## config.mk

```make
export PLATFORM = ihp-sg13g2
export DESIGN_NAME = cyphertext_serializer
export DESIGN_NICKNAME = d
export VERILOG_FILES = /design/src/rtl/cyphertext_serializer_pkg.sv /design/src/rtl/cyphertext_serializer_block_fifo.sv /design/src/rtl/cyphertext_serializer.sv
export SDC_FILE = /design/constraint.sdc
export NUM_CORES = 1
export LEC_CHECK = 0
export ABC_AREA = 1
export BUFFER_PORTS_ARGS = -buffer_cell sg13g2_buf_4
export CORE_MARGIN = 20
export CORE_UTILIZATION = 42
export CTS_CLUSTER_SIZE = 7
export DETAILED_ROUTE_END_ITERATION = 10
export GPL_ROUTABILITY_DRIVEN = 0
export PLACE_DENSITY = 0.74
export SLEW_MARGIN = 15
export SYNTH_ARGS = -nofsm -noshare
export SYNTH_HDL_FRONTEND = slang
export SYNTH_SLANG_ARGS = --single-unit
```

## constraint.sdc

```tcl
create_clock -name clk_i -period 1.3 [get_ports clk_i]
set_input_delay 0 -clock clk_i [delete_from_list [all_inputs] [get_ports clk_i]]
set_output_delay 0 -clock clk_i [all_outputs]
set_load 0.005 [all_outputs]
```

## src/rtl/cyphertext_serializer_pkg.sv

```systemverilog
// Shared sizing constants for the ciphertext byte serializer and its block FIFO.
// The defaults mirror TEXT_WIDTH, BYTE_WIDTH and SER_DEPTH of the AES core.
package cyphertext_serializer_pkg;

  localparam int TEXT_WIDTH_DEF = 128;
  localparam int BYTE_WIDTH_DEF = 8;
  localparam int SER_DEPTH      = 2;

endpackage

```

## src/rtl/cyphertext_serializer_block_fifo.sv

```systemverilog
// DEPTH x TEXT_WIDTH register FIFO holding whole ciphertext blocks.
// The head entry is presented combinationally on data_o; storage is never reset.
module block_fifo
  import cyphertext_serializer_pkg::*;
#(
  parameter int DEPTH      = SER_DEPTH,
  parameter int TEXT_WIDTH = TEXT_WIDTH_DEF
) (
  input  logic                    clk_i,
  input  logic                    rst_ni,
  input  logic                    push_i,
  input  logic                    pop_i,
  input  logic [TEXT_WIDTH-1:0]   data_i,
  output logic [TEXT_WIDTH-1:0]   data_o,
  output logic [$clog2(DEPTH):0]  count_o,
  output logic                    full_o,
  output logic                    empty_o
);

  localparam int PTR_W = $clog2(DEPTH);
  localparam int CNT_W = PTR_W + 1;

  logic [TEXT_WIDTH-1:0] mem [DEPTH];
  logic [PTR_W-1:0]      wr_ptr;
  logic [PTR_W-1:0]      rd_ptr;

  // Data path only; a push into a full FIFO is only issued alongside a pop.
  always_ff @(posedge clk_i) begin
    if (push_i) mem[wr_ptr] <= data_i;
  end

  always_ff @(posedge clk_i or negedge rst_ni) begin
    if (!rst_ni) begin
      wr_ptr  <= '0;
      rd_ptr  <= '0;
      count_o <= '0;
    end else begin
      if (push_i) wr_ptr <= wr_ptr + 1'b1;
      if (pop_i)  rd_ptr <= rd_ptr + 1'b1;
      case ({push_i, pop_i})
        2'b10:   count_o <= count_o + CNT_W'(1);
        2'b01:   count_o <= count_o - CNT_W'(1);
        default: count_o <= count_o;
      endcase
    end
  end

  assign data_o  = mem[rd_ptr];
  assign full_o  = (count_o == CNT_W'(DEPTH));
  assign empty_o = (count_o == '0);

endmodule

```

## src/rtl/cyphertext_serializer.sv

```systemverilog
// Captures AES ciphertext blocks on finish_i and streams them MSB byte first
// over a valid/ready handshake; outputs depend only on registered state.
module cyphertext_serializer
  import cyphertext_serializer_pkg::*;
#(
  parameter int TEXT_WIDTH = TEXT_WIDTH_DEF,
  parameter int BYTE_WIDTH = BYTE_WIDTH_DEF,
  parameter int DEPTH      = SER_DEPTH
) (
  input  logic                    clk_i,
  input  logic                    rst_ni,
  input  logic                    finish_i,
  input  logic [TEXT_WIDTH-1:0]   cyphertext_i,
  output logic [BYTE_WIDTH-1:0]   byte_o,
  output logic                    valid_o,
  input  logic                    ready_i,
  output logic                    block_done_o,
  output logic [$clog2(DEPTH):0]  count_o,
  output logic                    overflow_o
);

  localparam int NBYTES = TEXT_WIDTH / BYTE_WIDTH;
  localparam int IDX_W  = $clog2(NBYTES);

  logic [TEXT_WIDTH-1:0] head;
  logic [IDX_W-1:0]      byte_idx;
  logic                  full;
  logic                  empty;
  logic                  xfer;
  logic                  last_byte;
  logic                  pop;
  logic                  push;

  function automatic logic [BYTE_WIDTH-1:0] pick_byte(input logic [TEXT_WIDTH-1:0] blk,
                                                      input logic [IDX_W-1:0]      idx);
    logic [TEXT_WIDTH-1:0] shifted;
    shifted = blk << (BYTE_WIDTH * idx);
    return shifted[TEXT_WIDTH-1 -: BYTE_WIDTH];
  endfunction

  assign valid_o   = !empty;
  assign xfer      = valid_o && ready_i;
  assign last_byte = (byte_idx == IDX_W'(NBYTES - 1));
  assign pop       = xfer && last_byte;
  // A full FIFO still takes a new block when its head leaves in the same cycle.
  assign push      = finish_i && (!full || pop);
  assign byte_o    = valid_o ? pick_byte(head, byte_idx) : '0;

  block_fifo #(
    .DEPTH      (DEPTH),
    .TEXT_WIDTH (TEXT_WIDTH)
  ) u_block_fifo (
    .clk_i   (clk_i),
    .rst_ni  (rst_ni),
    .push_i  (push),
    .pop_i   (pop),
    .data_i  (cyphertext_i),
    .data_o  (head),
    .count_o (count_o),
    .full_o  (full),
    .empty_o (empty)
  );

  always_ff @(posedge clk_i or negedge rst_ni) begin
    if (!rst_ni) begin
      byte_idx     <= '0;
      block_done_o <= 1'b0;
      overflow_o   <= 1'b0;
    end else begin
      if (xfer) byte_idx <= last_byte ? '0 : byte_idx + 1'b1;
      block_done_o <= pop;
      if (finish_i && !push) overflow_o <= 1'b1;
    end
  end

endmodule

```

==> flow_metrics.env, run 1 <==
export IMPL_final_setup_viol_count=91
export IMPL_ff_to_ff_start="byte_idx[0]"
export IMPL_route_final_wire_length_um=58400
export IMPL_routedWlPerCell_um=23.7
export IMPL_worst_endpoint_arrival_ps=1540
export IMPL_boundaryPins=145
export IMPL_path_clk_slew_ps=30
export IMPL_relSlewSlack_pct=88.5
export IMPL_die_height_um=282
export IMPL_track_usage_pct=9.23
export IMPL_clock_tree_root_buffer_cell="sg13g2_buf_8"
export IMPL_synth_seq_area_share_pct=52.9
export IMPL_antenna_cells=0
export IMPL_hp_start="ready_i"
export IMPL_clockBufferDepth=3
export IMPL_post_route_min_period_ps=1540
export IMPL_r2r_end="u_block_fifo.mem[1][113]"
export IMPL_cts_num_sinks=266
export IMPL_cts_htree_levels=3
export IMPL_grt_overflow=0
export IMPL_p_total_uw=41700
export IMPL_ff2ff_setup_slack_ps=-50
export IMPL_path_delay_family="simple AND/OR/NAND/NOR gates"
export IMPL_starting_drc_count_in_detailed_routing=694
export IMPL_first_global_vias=13100
export IMPL_nWellTaps=0
export IMPL_hold_path_depth=4
export IMPL_violations_in_the_final_reports="negative setup slack"
export IMPL_setup_slack_ps=-242
export IMPL_grt_setup_unrepaired="true"
export IMPL_leakagePower_uw=1.65
export IMPL_clock_latency_ps=310
export IMPL_initial_antenna_violation_count=0
export IMPL_layout_worst_path_cycle_share_pct=119
export IMPL_crit_path_top_cell_by_count="sg13g2_nand2_1"
export IMPL_critical_path_slowest_cell="sg13g2_dfrbpq_2"
export IMPL_critPathBufInv=6
export IMPL_synth_flop_cell="sg13g2_dfrbpq_1"
export IMPL_power_density_nw_per_um2=1130
export IMPL_result_of_the_run="finished, violations left"
export IMPL_slew_viol_final=0
export IMPL_netlist_top_cells_area="sg13g2_dfrbpq_1, sg13g2_nand2_1, sg13g2_o21ai_1, sg13g2_inv_1, sg13g2_buf_4"
export IMPL_yosysTopAreaCell="sg13g2_dfrbpq_1"
export IMPL_via_count=12900
export IMPL_cts_inserted_buffers=47
export IMPL_worstPathCellList="inv_4, buf_16, buf_16, buf_16, buf_1, nand2b_1, nand2_1, nand2_1, nand2_1, nand2_1, nand2_1, nand2_1, nor2b_2, buf_8"
export IMPL_area_growth_pct=50.1
export IMPL_tightest_slew_ps=288
export IMPL_post_drt_via_cell_ratio=5.23
export IMPL_max_cap_violations=0
export IMPL_ir_worst_vdd_v=0.0449
export IMPL_post_synth_inst_count=1734
export IMPL_core_um2=57600
export IMPL_drv_fanout=0
export IMPL_fmaxAchievable_mhz=649
export IMPL_post_route_drc_count=0
export IMPL_skew_ps=13.8
export IMPL_critical_path_source_type="register"
export IMPL_num_fill_cells=2722
export IMPL_synth_cell_area_um2=24600
export IMPL_drt_pass1_iterations=5
export IMPL_ys_seq_elements=266
export IMPL_slowest_delay_ps=230
export IMPL_critical_path_max_fanout=8
export IMPL_crit_type="reg -> out"
export IMPL_synth_top_cell_area_share_pct=52.9
export IMPL_initial_utilization_pct=42.7
export IMPL_fraction_of_final_layout_cells_sized_beyond_drive_strength_1_pct=21.2
export IMPL_floorplan_die_width_um=282
export IMPL_ys_warnings_count=1
export IMPL_yosys_top_cells_count="sg13g2_nand2_1, sg13g2_dfrbpq_1, sg13g2_o21ai_1"
export IMPL_fin_cells=2460
export IMPL_post_synth_cell_area_avg_um2=14.2
export IMPL_port_buffers=144
export IMPL_required_ps=1300
export IMPL_first_pass_grt_wire_length_um=87600
export IMPL_num_rows=63
export IMPL_largest_net_degree_at_the_start_of_global_routing=9
export IMPL_whs_endpoint="byte_idx[0]"
export IMPL_detailed_place_hpwl_um=43800
export IMPL_place_inst=2263
export IMPL_worst_hold_path_type="in -> reg"
export IMPL_end_kind="primary output"
export IMPL_yosys_cell_types_count=22
export IMPL_finish_net_count=2592
export IMPL_timing_reg2reg_worst_path_depth=11
export IMPL_antenna_violating_nets_remaining=0
export IMPL_yosys_cell_count_top_type="sg13g2_nand2_1"
export IMPL_tritoncts="done"
export IMPL_die_area_um2=79600
export IMPL_hold_violations=0
## per-layer routing
layer   track usage (%)  wire length (um)  vias up
Metal1                -                 -     6801
Metal2             23.9             32200     5715
Metal3             13.8             23800      351
Metal4            0.307              2380        2
Metal5                0                 5        -
## cell type report
type | instances | area, um^2 | area share, %
multi-input combinational | 1136 | 9680 | 26.2
timing repair buffer | 528 | 9130 | 24.7
inverter | 225 | 1230 | 3.33
tie | 256 | 1860 | 5.03
clock buffer | 49 | 2030 | 5.48
sequential | 266 | 13000 | 35.3
## worst max-delay path by stage
stage,start,depth (start not counted),end
final,u_block_fifo.rd_ptr,14,byte_o[5]
after global routing,u_block_fifo.rd_ptr,14,byte_o[4]
after CTS,u_block_fifo.rd_ptr,15,byte_o[2]
after detailed placement,u_block_fifo.rd_ptr,14,byte_o[1]
after global placement,byte_idx[1],12,byte_o[4]
after floorplan,byte_idx[0],11,u_block_fifo.mem[0][103]
## repair_timing
item | CTS | global route
hold buffers | 130 | 0
setup buffers | 7 | 14
pin swaps | 36 | 65
resized for setup | 120 | 225
endpoints found under the setup margin | 148 | 231
hold endpoints to repair | 261 | 0
## cell families after synthesis
logic type,Yosys count,share of synthesized area [%]
xor+xnor,6,0.354
compound gates,328,12.1
other cells,1,0.0295
buf+inv,331,9.81
flops,266,52.9
simple gates,802,24.8
## placed cells by master, fill, tap and decap left out, types with 3 or more instances in the layout
cell,synthesis,routed
sg13g2_nand2_1,582,492
sg13g2_dfrbpq_1,266,263
sg13g2_tiehi,1,256
sg13g2_o21ai_1,242,242
sg13g2_inv_1,224,223
sg13g2_buf_4,54,159
sg13g2_dlygate4sd3_1,0,130
sg13g2_buf_8,1,101
sg13g2_nand2_2,1,91
sg13g2_buf_16,0,76
sg13g2_a21oi_1,86,74
sg13g2_nand2b_1,61,61
sg13g2_buf_1,44,61
sg13g2_nor2_1,68,58
sg13g2_nand3_1,52,52
sg13g2_buf_2,7,50
sg13g2_nor2b_1,24,14
sg13g2_a21oi_2,0,12
sg13g2_nor2b_2,1,11
sg13g2_nor2_2,0,10
sg13g2_nor3_2,0,6
sg13g2_nor3_1,11,5
sg13g2_xnor2_1,5,5
sg13g2_dfrbpq_2,0,3
## worst min-delay path: stages
cell and delay [ps]:
sg13g2_buf_4 60, sg13g2_nor2b_2 80, sg13g2_buf_1 140, sg13g2_xnor2_1 100
## metrics by stage
step           instance area (um^2)  setup TNS, ps  setup WS (ps)  hold slack, ps  util, %
3_3_place_gp                  30200           -267          -85.4             180     52.5
3_5_place_dp                  30300          -5690           -215             181     52.5
4_1_cts                       35100          -2010           -260            90.9     60.9
5_1_grt                       37000         -19020           -370             102     64.2
6_report                      37000          -2840           -242             119     64.2
2_1_floorplan                 26500              0           74.5            97.0        -
## report_power, final
part / total, uW / internal [uW] / switching (uW)
logic: 16500 / 8430 / 8090
registers: 17700 / 16300 / 1330
clock network: 7490 / 4960 / 2530
total: 41700 / 29700 / 11900
## flip-flops by register name (all words and copies together), names as in the netlist
name / cells
u_block_fifo.rd_ptr: 1
u_block_fifo.mem: 256
block_done_o: 1
byte_idx: 4
u_block_fifo.wr_ptr: 1
u_block_fifo.count_o: 2
overflow_o: 1
(Power assumes the default switching activity.)
==> inputs of run 2 (changes only) <==
CORE_UTILIZATION = 53   (was 42)
PLACE_DENSITY = 0.88   (was 0.74)
==> run 2 against run 1 <==
Against the previous run: clock power up 3.6%; the run still ends with negative setup slack unresolved; sequential share of layout area down 0.91 points; die area down 18%; utilization up 19 points; critical path type unchanged; count of clock-buffer cells in the layout unchanged; largest cell class unchanged; clock skew down 2.0 ps; setup slack worse by 200 ps; critical path depth down 1; hold slack better by 61 ps.
==> flow_metrics.env, run 2 (synthesis gave the netlist of run 1 again) <==
export IMPL_result_of_the_run="finished, violations left"
export IMPL_violations_in_the_final_reports="negative setup slack"
export IMPL_pwr_share_comb_pct=43.7
export IMPL_routedWlPerCell_um=37.1
export IMPL_fin_hold_ws_ps=180
export IMPL_relSlewSlack_pct=86.8
export IMPL_layout_cells_most_common_list="sg13g2_nand2_1, sg13g2_dfrbpq_1, sg13g2_tiehi"
export IMPL_nWellTaps=0
export IMPL_largest_reg_flops=256
export IMPL_initial_antenna_violation_count=0
export IMPL_setup_slack_ps=-446
export IMPL_post_route_drc_count=0
export IMPL_detailed_place_hpwl_um=43700
export IMPL_clockBufferDepth=3
export IMPL_drv_fanout=0
export IMPL_cts_inserted_buffers=47
export IMPL_drt_pass1_iterations=5
export IMPL_floorplan_die_width_um=256
export IMPL_ff_to_ff_start="byte_idx[0]"
export IMPL_core_um2=45500
export IMPL_critical_path_max_fanout=8
export IMPL_via_count=16700
export IMPL_post_drt_via_cell_ratio=6.83
export IMPL_p_clk_share_pct=16.9
export IMPL_first_global_vias=14600
export IMPL_worst_hold_path_type="in -> reg"
export IMPL_starting_drc_count_in_detailed_routing=2279
export IMPL_skew_ps=11.8
export IMPL_crit_type="reg -> out"
export IMPL_tightest_slew_ps=331
export IMPL_initial_utilization_pct=54.1
export IMPL_port_buffers=144
export IMPL_track_usage_pct=14.8
export IMPL_route_final_wire_length_um=90800
export IMPL_area_growth_pct=54.1
export IMPL_net_switching_power_uw=15500
export IMPL_p_total_uw=46000
export IMPL_slew_viol_final=0
export IMPL_final_setup_viol_count=266
export IMPL_power_switching_share_pct=33.8
export IMPL_die_height_um=256
export IMPL_fraction_of_final_layout_cells_sized_beyond_drive_strength_1_pct=25.1
export IMPL_clock_latency_ps=320
export IMPL_cts_num_sinks=266
export IMPL_registers_top_by_ff_count="u_block_fifo.mem"
export IMPL_power_density_nw_per_um2=1210
export IMPL_ir_worst_vdd_v=0.0227
export IMPL_boundaryPins=145
export IMPL_path_clk_slew_ps=30
export IMPL_num_rows=56
export IMPL_layout_worst_path_cycle_share_pct=134
export IMPL_finish_net_count=2581
export IMPL_critical_path_source_type="register"
export IMPL_end_kind="primary output"
export IMPL_grt_overflow=0
export IMPL_post_route_min_period_ps=1750
export IMPL_required_ps=1300
export IMPL_antenna_violating_nets_remaining=0
export IMPL_critPathLaunch="u_block_fifo.rd_ptr"
export IMPL_hp_start="ready_i"
export IMPL_clock_tree_root_buffer_cell="sg13g2_buf_8"
export IMPL_max_cap_violations=0
export IMPL_largest_net_degree_at_the_start_of_global_routing=9
export IMPL_worst_endpoint_arrival_ps=1750
export IMPL_intPower_uw=30500
export IMPL_leakagePower_uw=0.962
export IMPL_tritoncts="done"
export IMPL_fmaxAchievable_mhz=573
export IMPL_grt_setup_unrepaired="true"
export IMPL_first_pass_grt_wire_length_um=111000
export IMPL_top_registers="u_block_fifo.mem (256), byte_idx (4), u_block_fifo.count_o (2)"
export IMPL_die_area_um2=65300
export IMPL_most_common_cell_after_layout_fill_and_taps_aside="sg13g2_nand2_1"
export IMPL_cts_htree_levels=3
export IMPL_portion_of_total_power_attributed_to_sequential_cells_pct=39.5
export IMPL_hold_violations=0
export IMPL_antenna_cells=0
-- run 2: per-stage QoR --
| step | area [um^2] | setup TNS (ps) | setup slack, ps | cells | util, % |
|---|---|---|---|---|---|
| finish | 38000 | -46920 | -446 | 2449 | 83.4 |
| detailed placement | 29600 | -1820 | -82.1 | 2244 | 65.0 |
| floorplan | 26500 | 0 | 74.5 | 1989 | - |
| global placement | 29600 | -83.9 | -35.2 | 2244 | 65.0 |
| global route | 38000 | -57220 | -496 | 2449 | 83.4 |
| CTS | 35900 | -2120 | -221 | 2444 | 79.0 |
-- run 2: repair_timing --
item                                    4_1_cts  5_1_grt
resized for setup                           274      282
endpoints found under the setup margin      208      263
setup buffers                                21        7
pin swaps                                    57       84
hold buffers                                130        0
endpoints found under the hold margin       261        0
-- run 2: power groups by stage --
stage          registers [uW]  logic (uW)  clock network (uW)
3_5_place_dp            17700       11800                   0
5_1_grt                 18300       20900                7960
6_report                18200       20100                7760
3_3_place_gp            17500       11200                   0
2_1_floorplan           17200        7480                   0
4_1_cts                 17600       15000                7480
-- run 2: final timing paths --
kind	to	slack (ps)	cells past startpoint
max in group asynchronous	byte_idx[1]	630	3
min reg2reg	u_block_fifo.mem[1][57]	290	2
max	byte_o[0]	-450	13
max reg2reg	u_block_fifo.mem[0][63]	-310	11
min	byte_idx[0]	180	4
min in group asynchronous	overflow_o	270	2
-- run 2: critical path, stage by stage (launching register included) --
cell and delay [ps]:
sg13g2_dfrbpq_2 230, sg13g2_buf_8 100, sg13g2_buf_8 80, sg13g2_buf_8 80
sg13g2_nand2_1 80, sg13g2_o21ai_1 90, sg13g2_nand2_1 170, sg13g2_nor2b_1 120
sg13g2_nand2_1 50, sg13g2_nand2_2 90, sg13g2_nand2_2 60, sg13g2_nand2_2 90
sg13g2_nor2b_2 110, sg13g2_buf_8 100
-- run 2: per-layer routing --
| layer | vias to the layer above | GRT usage, % | routed length (um) |
|---|---|---|---|
| Metal2 | 7834 | 40.9 | 41800 |
| Metal5 | - | 0.0317 | 304 |
| Metal3 | 2016 | 17.7 | 29700 |
| Metal1 | 6802 | - | - |
| Metal4 | 66 | 3.40 | 19000 |
-- run 2: layout make-up --
type / instances / area (um^2)
inverters: 225 / 1240
fillers: 1199 / 7570
repair buffers: 517 / 9750
multi-input cells: 1136 / 10000
tie cells: 256 / 1860
clock buffers: 49 / 2030
flip-flops and latches: 266 / 13000
==> inputs of run 3 (changes only) <==
CELL_PAD_IN_SITES_DETAIL_PLACEMENT = 2   (was not set)
CELL_PAD_IN_SITES_GLOBAL_PLACEMENT = 2   (was not set)
CORE_UTILIZATION = 34   (was 53)
PLACE_DENSITY = 0.87   (was 0.88)
==> run 3 against run 2 <==
Against the previous run: the flow still finishes with violations (negative setup slack); sequential power about the same; combinational power up 13%; sequential share of layout area down 2.0 points; cell count up 2.4%; setup slack worse by 57 ps; critical path type unchanged; critical endpoint unchanged; largest cell class unchanged; largest power group unchanged.
==> flow_metrics.env, run 3 (synthesis gave the netlist of run 1 again) <==
export IMPL_critical_path_source_type="register"
export IMPL_post_route_drc_count=0
export IMPL_intPower_uw=32300
export IMPL_core_um2=71100
export IMPL_routedWlPerCell_um=43.3
export IMPL_die_area_um2=95600
export IMPL_cts_num_sinks=266
export IMPL_hold_violations=0
export IMPL_drv_fanout=0
export IMPL_registers_top_by_ff_count="u_block_fifo.mem"
export IMPL_fmaxAchievable_mhz=554
export IMPL_fin_hold_ws_ps=114
export IMPL_die_height_um=309
export IMPL_wl_metal3_um=37200
export IMPL_ff_to_ff_start="byte_idx[1]"
export IMPL_route_final_wire_length_um=109000
export IMPL_detailed_place_hpwl_um=53200
export IMPL_most_common_cell_after_layout_fill_and_taps_aside="sg13g2_nand2_1"
export IMPL_clock_tree_root_buffer_cell="sg13g2_buf_8"
export IMPL_port_buffers=144
export IMPL_worst_hold_path_type="in -> reg"
export IMPL_top_registers="u_block_fifo.mem (256), byte_idx (4), u_block_fifo.count_o (2)"
export IMPL_grt_setup_unrepaired="true"
export IMPL_whs_endpoint="byte_idx[0]"
export IMPL_clock_latency_ps=340
export IMPL_largest_net_degree_at_the_start_of_global_routing=9
export IMPL_ir_worst_vdd_v=0.0309
export IMPL_layout_worst_path_cycle_share_pct=139
export IMPL_r2r_end="u_block_fifo.mem[1][27]"
export IMPL_p_total_uw=49100
export IMPL_violations_in_the_final_reports="negative setup slack"
export IMPL_setup_slack_ps=-504
export IMPL_max_cap_violations=0
export IMPL_antenna_cells=0
export IMPL_p_clk_share_pct=16.3
export IMPL_tritoncts="done"
export IMPL_finish_net_count=2639
export IMPL_first_pass_grt_wire_length_um=130000
export IMPL_crit_type="reg -> out"
export IMPL_worst_endpoint_arrival_ps=1800
export IMPL_layout_cells_most_common_list="sg13g2_nand2_1, sg13g2_dfrbpq_1, sg13g2_tiehi"
export IMPL_tightest_slew_ps=340
export IMPL_clockBufferDepth=3
export IMPL_floorplan_die_width_um=309
export IMPL_track_usage_pct=12.1
export IMPL_finalCoreUtilization_pct=56.7
export IMPL_initial_antenna_violation_count=2
export IMPL_cts_inserted_buffers=47
export IMPL_fin_cells=2507
export IMPL_power_density_nw_per_um2=1220
export IMPL_result_of_the_run="finished, violations left"
export IMPL_layout_cell_area_non_filler_um2=40300
export IMPL_critPathLaunch="u_block_fifo.rd_ptr"
export IMPL_largest_reg_flops=256
export IMPL_first_global_vias=15500
export IMPL_hp_start="ready_i"
export IMPL_relSlewSlack_pct=86.4
export IMPL_post_drt_via_cell_ratio=6.34
export IMPL_starting_drc_count_in_detailed_routing=1301
export IMPL_timing_reg2reg_worst_path_depth=15
export IMPL_boundaryPins=145
export IMPL_num_rows=70
export IMPL_post_route_min_period_ps=1800
export IMPL_required_ps=1300
export IMPL_power_switching_share_pct=34.2
export IMPL_skew_ps=25.8
export IMPL_initial_utilization_pct=34.6
export IMPL_end_kind="primary output"
export IMPL_path_clk_slew_ps=30
export IMPL_pwr_share_comb_pct=46.4
export IMPL_drt_pass1_iterations=5
export IMPL_critical_path_max_fanout=8
export IMPL_portion_of_total_power_attributed_to_sequential_cells_pct=37.3
export IMPL_fraction_of_final_layout_cells_sized_beyond_drive_strength_1_pct=25.9
export IMPL_wl_metal4_um=8150
export IMPL_slew_viol_final=0
export IMPL_final_setup_viol_count=267
export IMPL_leakagePower_uw=2.31
export IMPL_area_growth_pct=63.8
export IMPL_grt_overflow=0
export IMPL_antenna_violating_nets_remaining=0
export IMPL_via_count=15900
export IMPL_net_switching_power_uw=16800
export IMPL_wl_metal2_um=63100
export IMPL_cts_htree_levels=3
export IMPL_hold_path_depth=4
export IMPL_place_inst=2256
export IMPL_nWellTaps=0
export IMPL_ff2ff_setup_slack_ps=-470
export IMPL_dpl_cell_area_um2=30100
==> run 3: changes by cell type in the layout (fill, tap and decap cells not counted), sizes merged <==
cell and delta:
buf +58
==> run 3: repair_timing <==
action / 4_1_cts / 5_1_grt
setup endpoints to repair: 244 / 267
hold buffers: 130 / 0
endpoints found under the hold margin: 261 / 0
pin swaps: 59 / 79
resized for setup: 349 / 288
setup buffers: 24 / 70
==> run 3: through the flow <==
step	worst slack (ps)	TNS, ps
finish	-504	-80270
global placement	-290	-2330
floorplan	74.5	0
CTS	-334	-22040
detailed placement	-344	-19740
global route	-683	-105460
==> run 3: worst max-delay path: stages (launching register included) <==
cell,delay (ps)
sg13g2_dfrbpq_2,230
sg13g2_buf_16,110
sg13g2_buf_8,90
sg13g2_buf_8,90
sg13g2_o21ai_1,190
sg13g2_nand2_1,150
sg13g2_nand2_1,80
sg13g2_nand2_2,60
sg13g2_nand2_1,50
sg13g2_nand2_1,60
sg13g2_nand2_1,60
sg13g2_nor2b_2,190
sg13g2_buf_8,110
==> run 3: metal layers <==
metal	vias up	part of all wire, %	track usage [%]
Metal5	-	0.0018	0
Metal4	2	7.5	0.600
Metal3	812	34	15.5
Metal2	8185	58	34.3
Metal1	6895	-	-
==> run 3: layout make-up <==
cell class	count	area, um^2
Clock buffer	49	2030
Tie cell	256	1860
Timing Repair Buffer	575	12100
Fill cell	4084	30800
Sequential cell	266	13000
Multi-Input combinational cell	1136	10000
Inverter	225	1240
==> run 3: worst max path at each step <==
stage / endpoint / slack, ps / cells past startpoint
detailed placement: byte_o[1] / -340 / 13
global route: byte_o[4] / -680 / 14
floorplan: u_block_fifo.mem[0][103] / 70 / 11
global placement: byte_o[1] / -290 / 13
CTS: byte_o[1] / -330 / 14
finish: byte_o[0] / -500 / 12
==> run 3: power by group through the flow <==
stage | clock, uW | sequential [uW] | combinational [uW]
after floorplan | 0 | 17200 | 7480
after global placement | 0 | 17600 | 12500
after detailed placement | 0 | 17700 | 13200
after CTS | 7620 | 17800 | 17600
after global routing | 8310 | 18500 | 23900
final | 8020 | 18300 | 22800
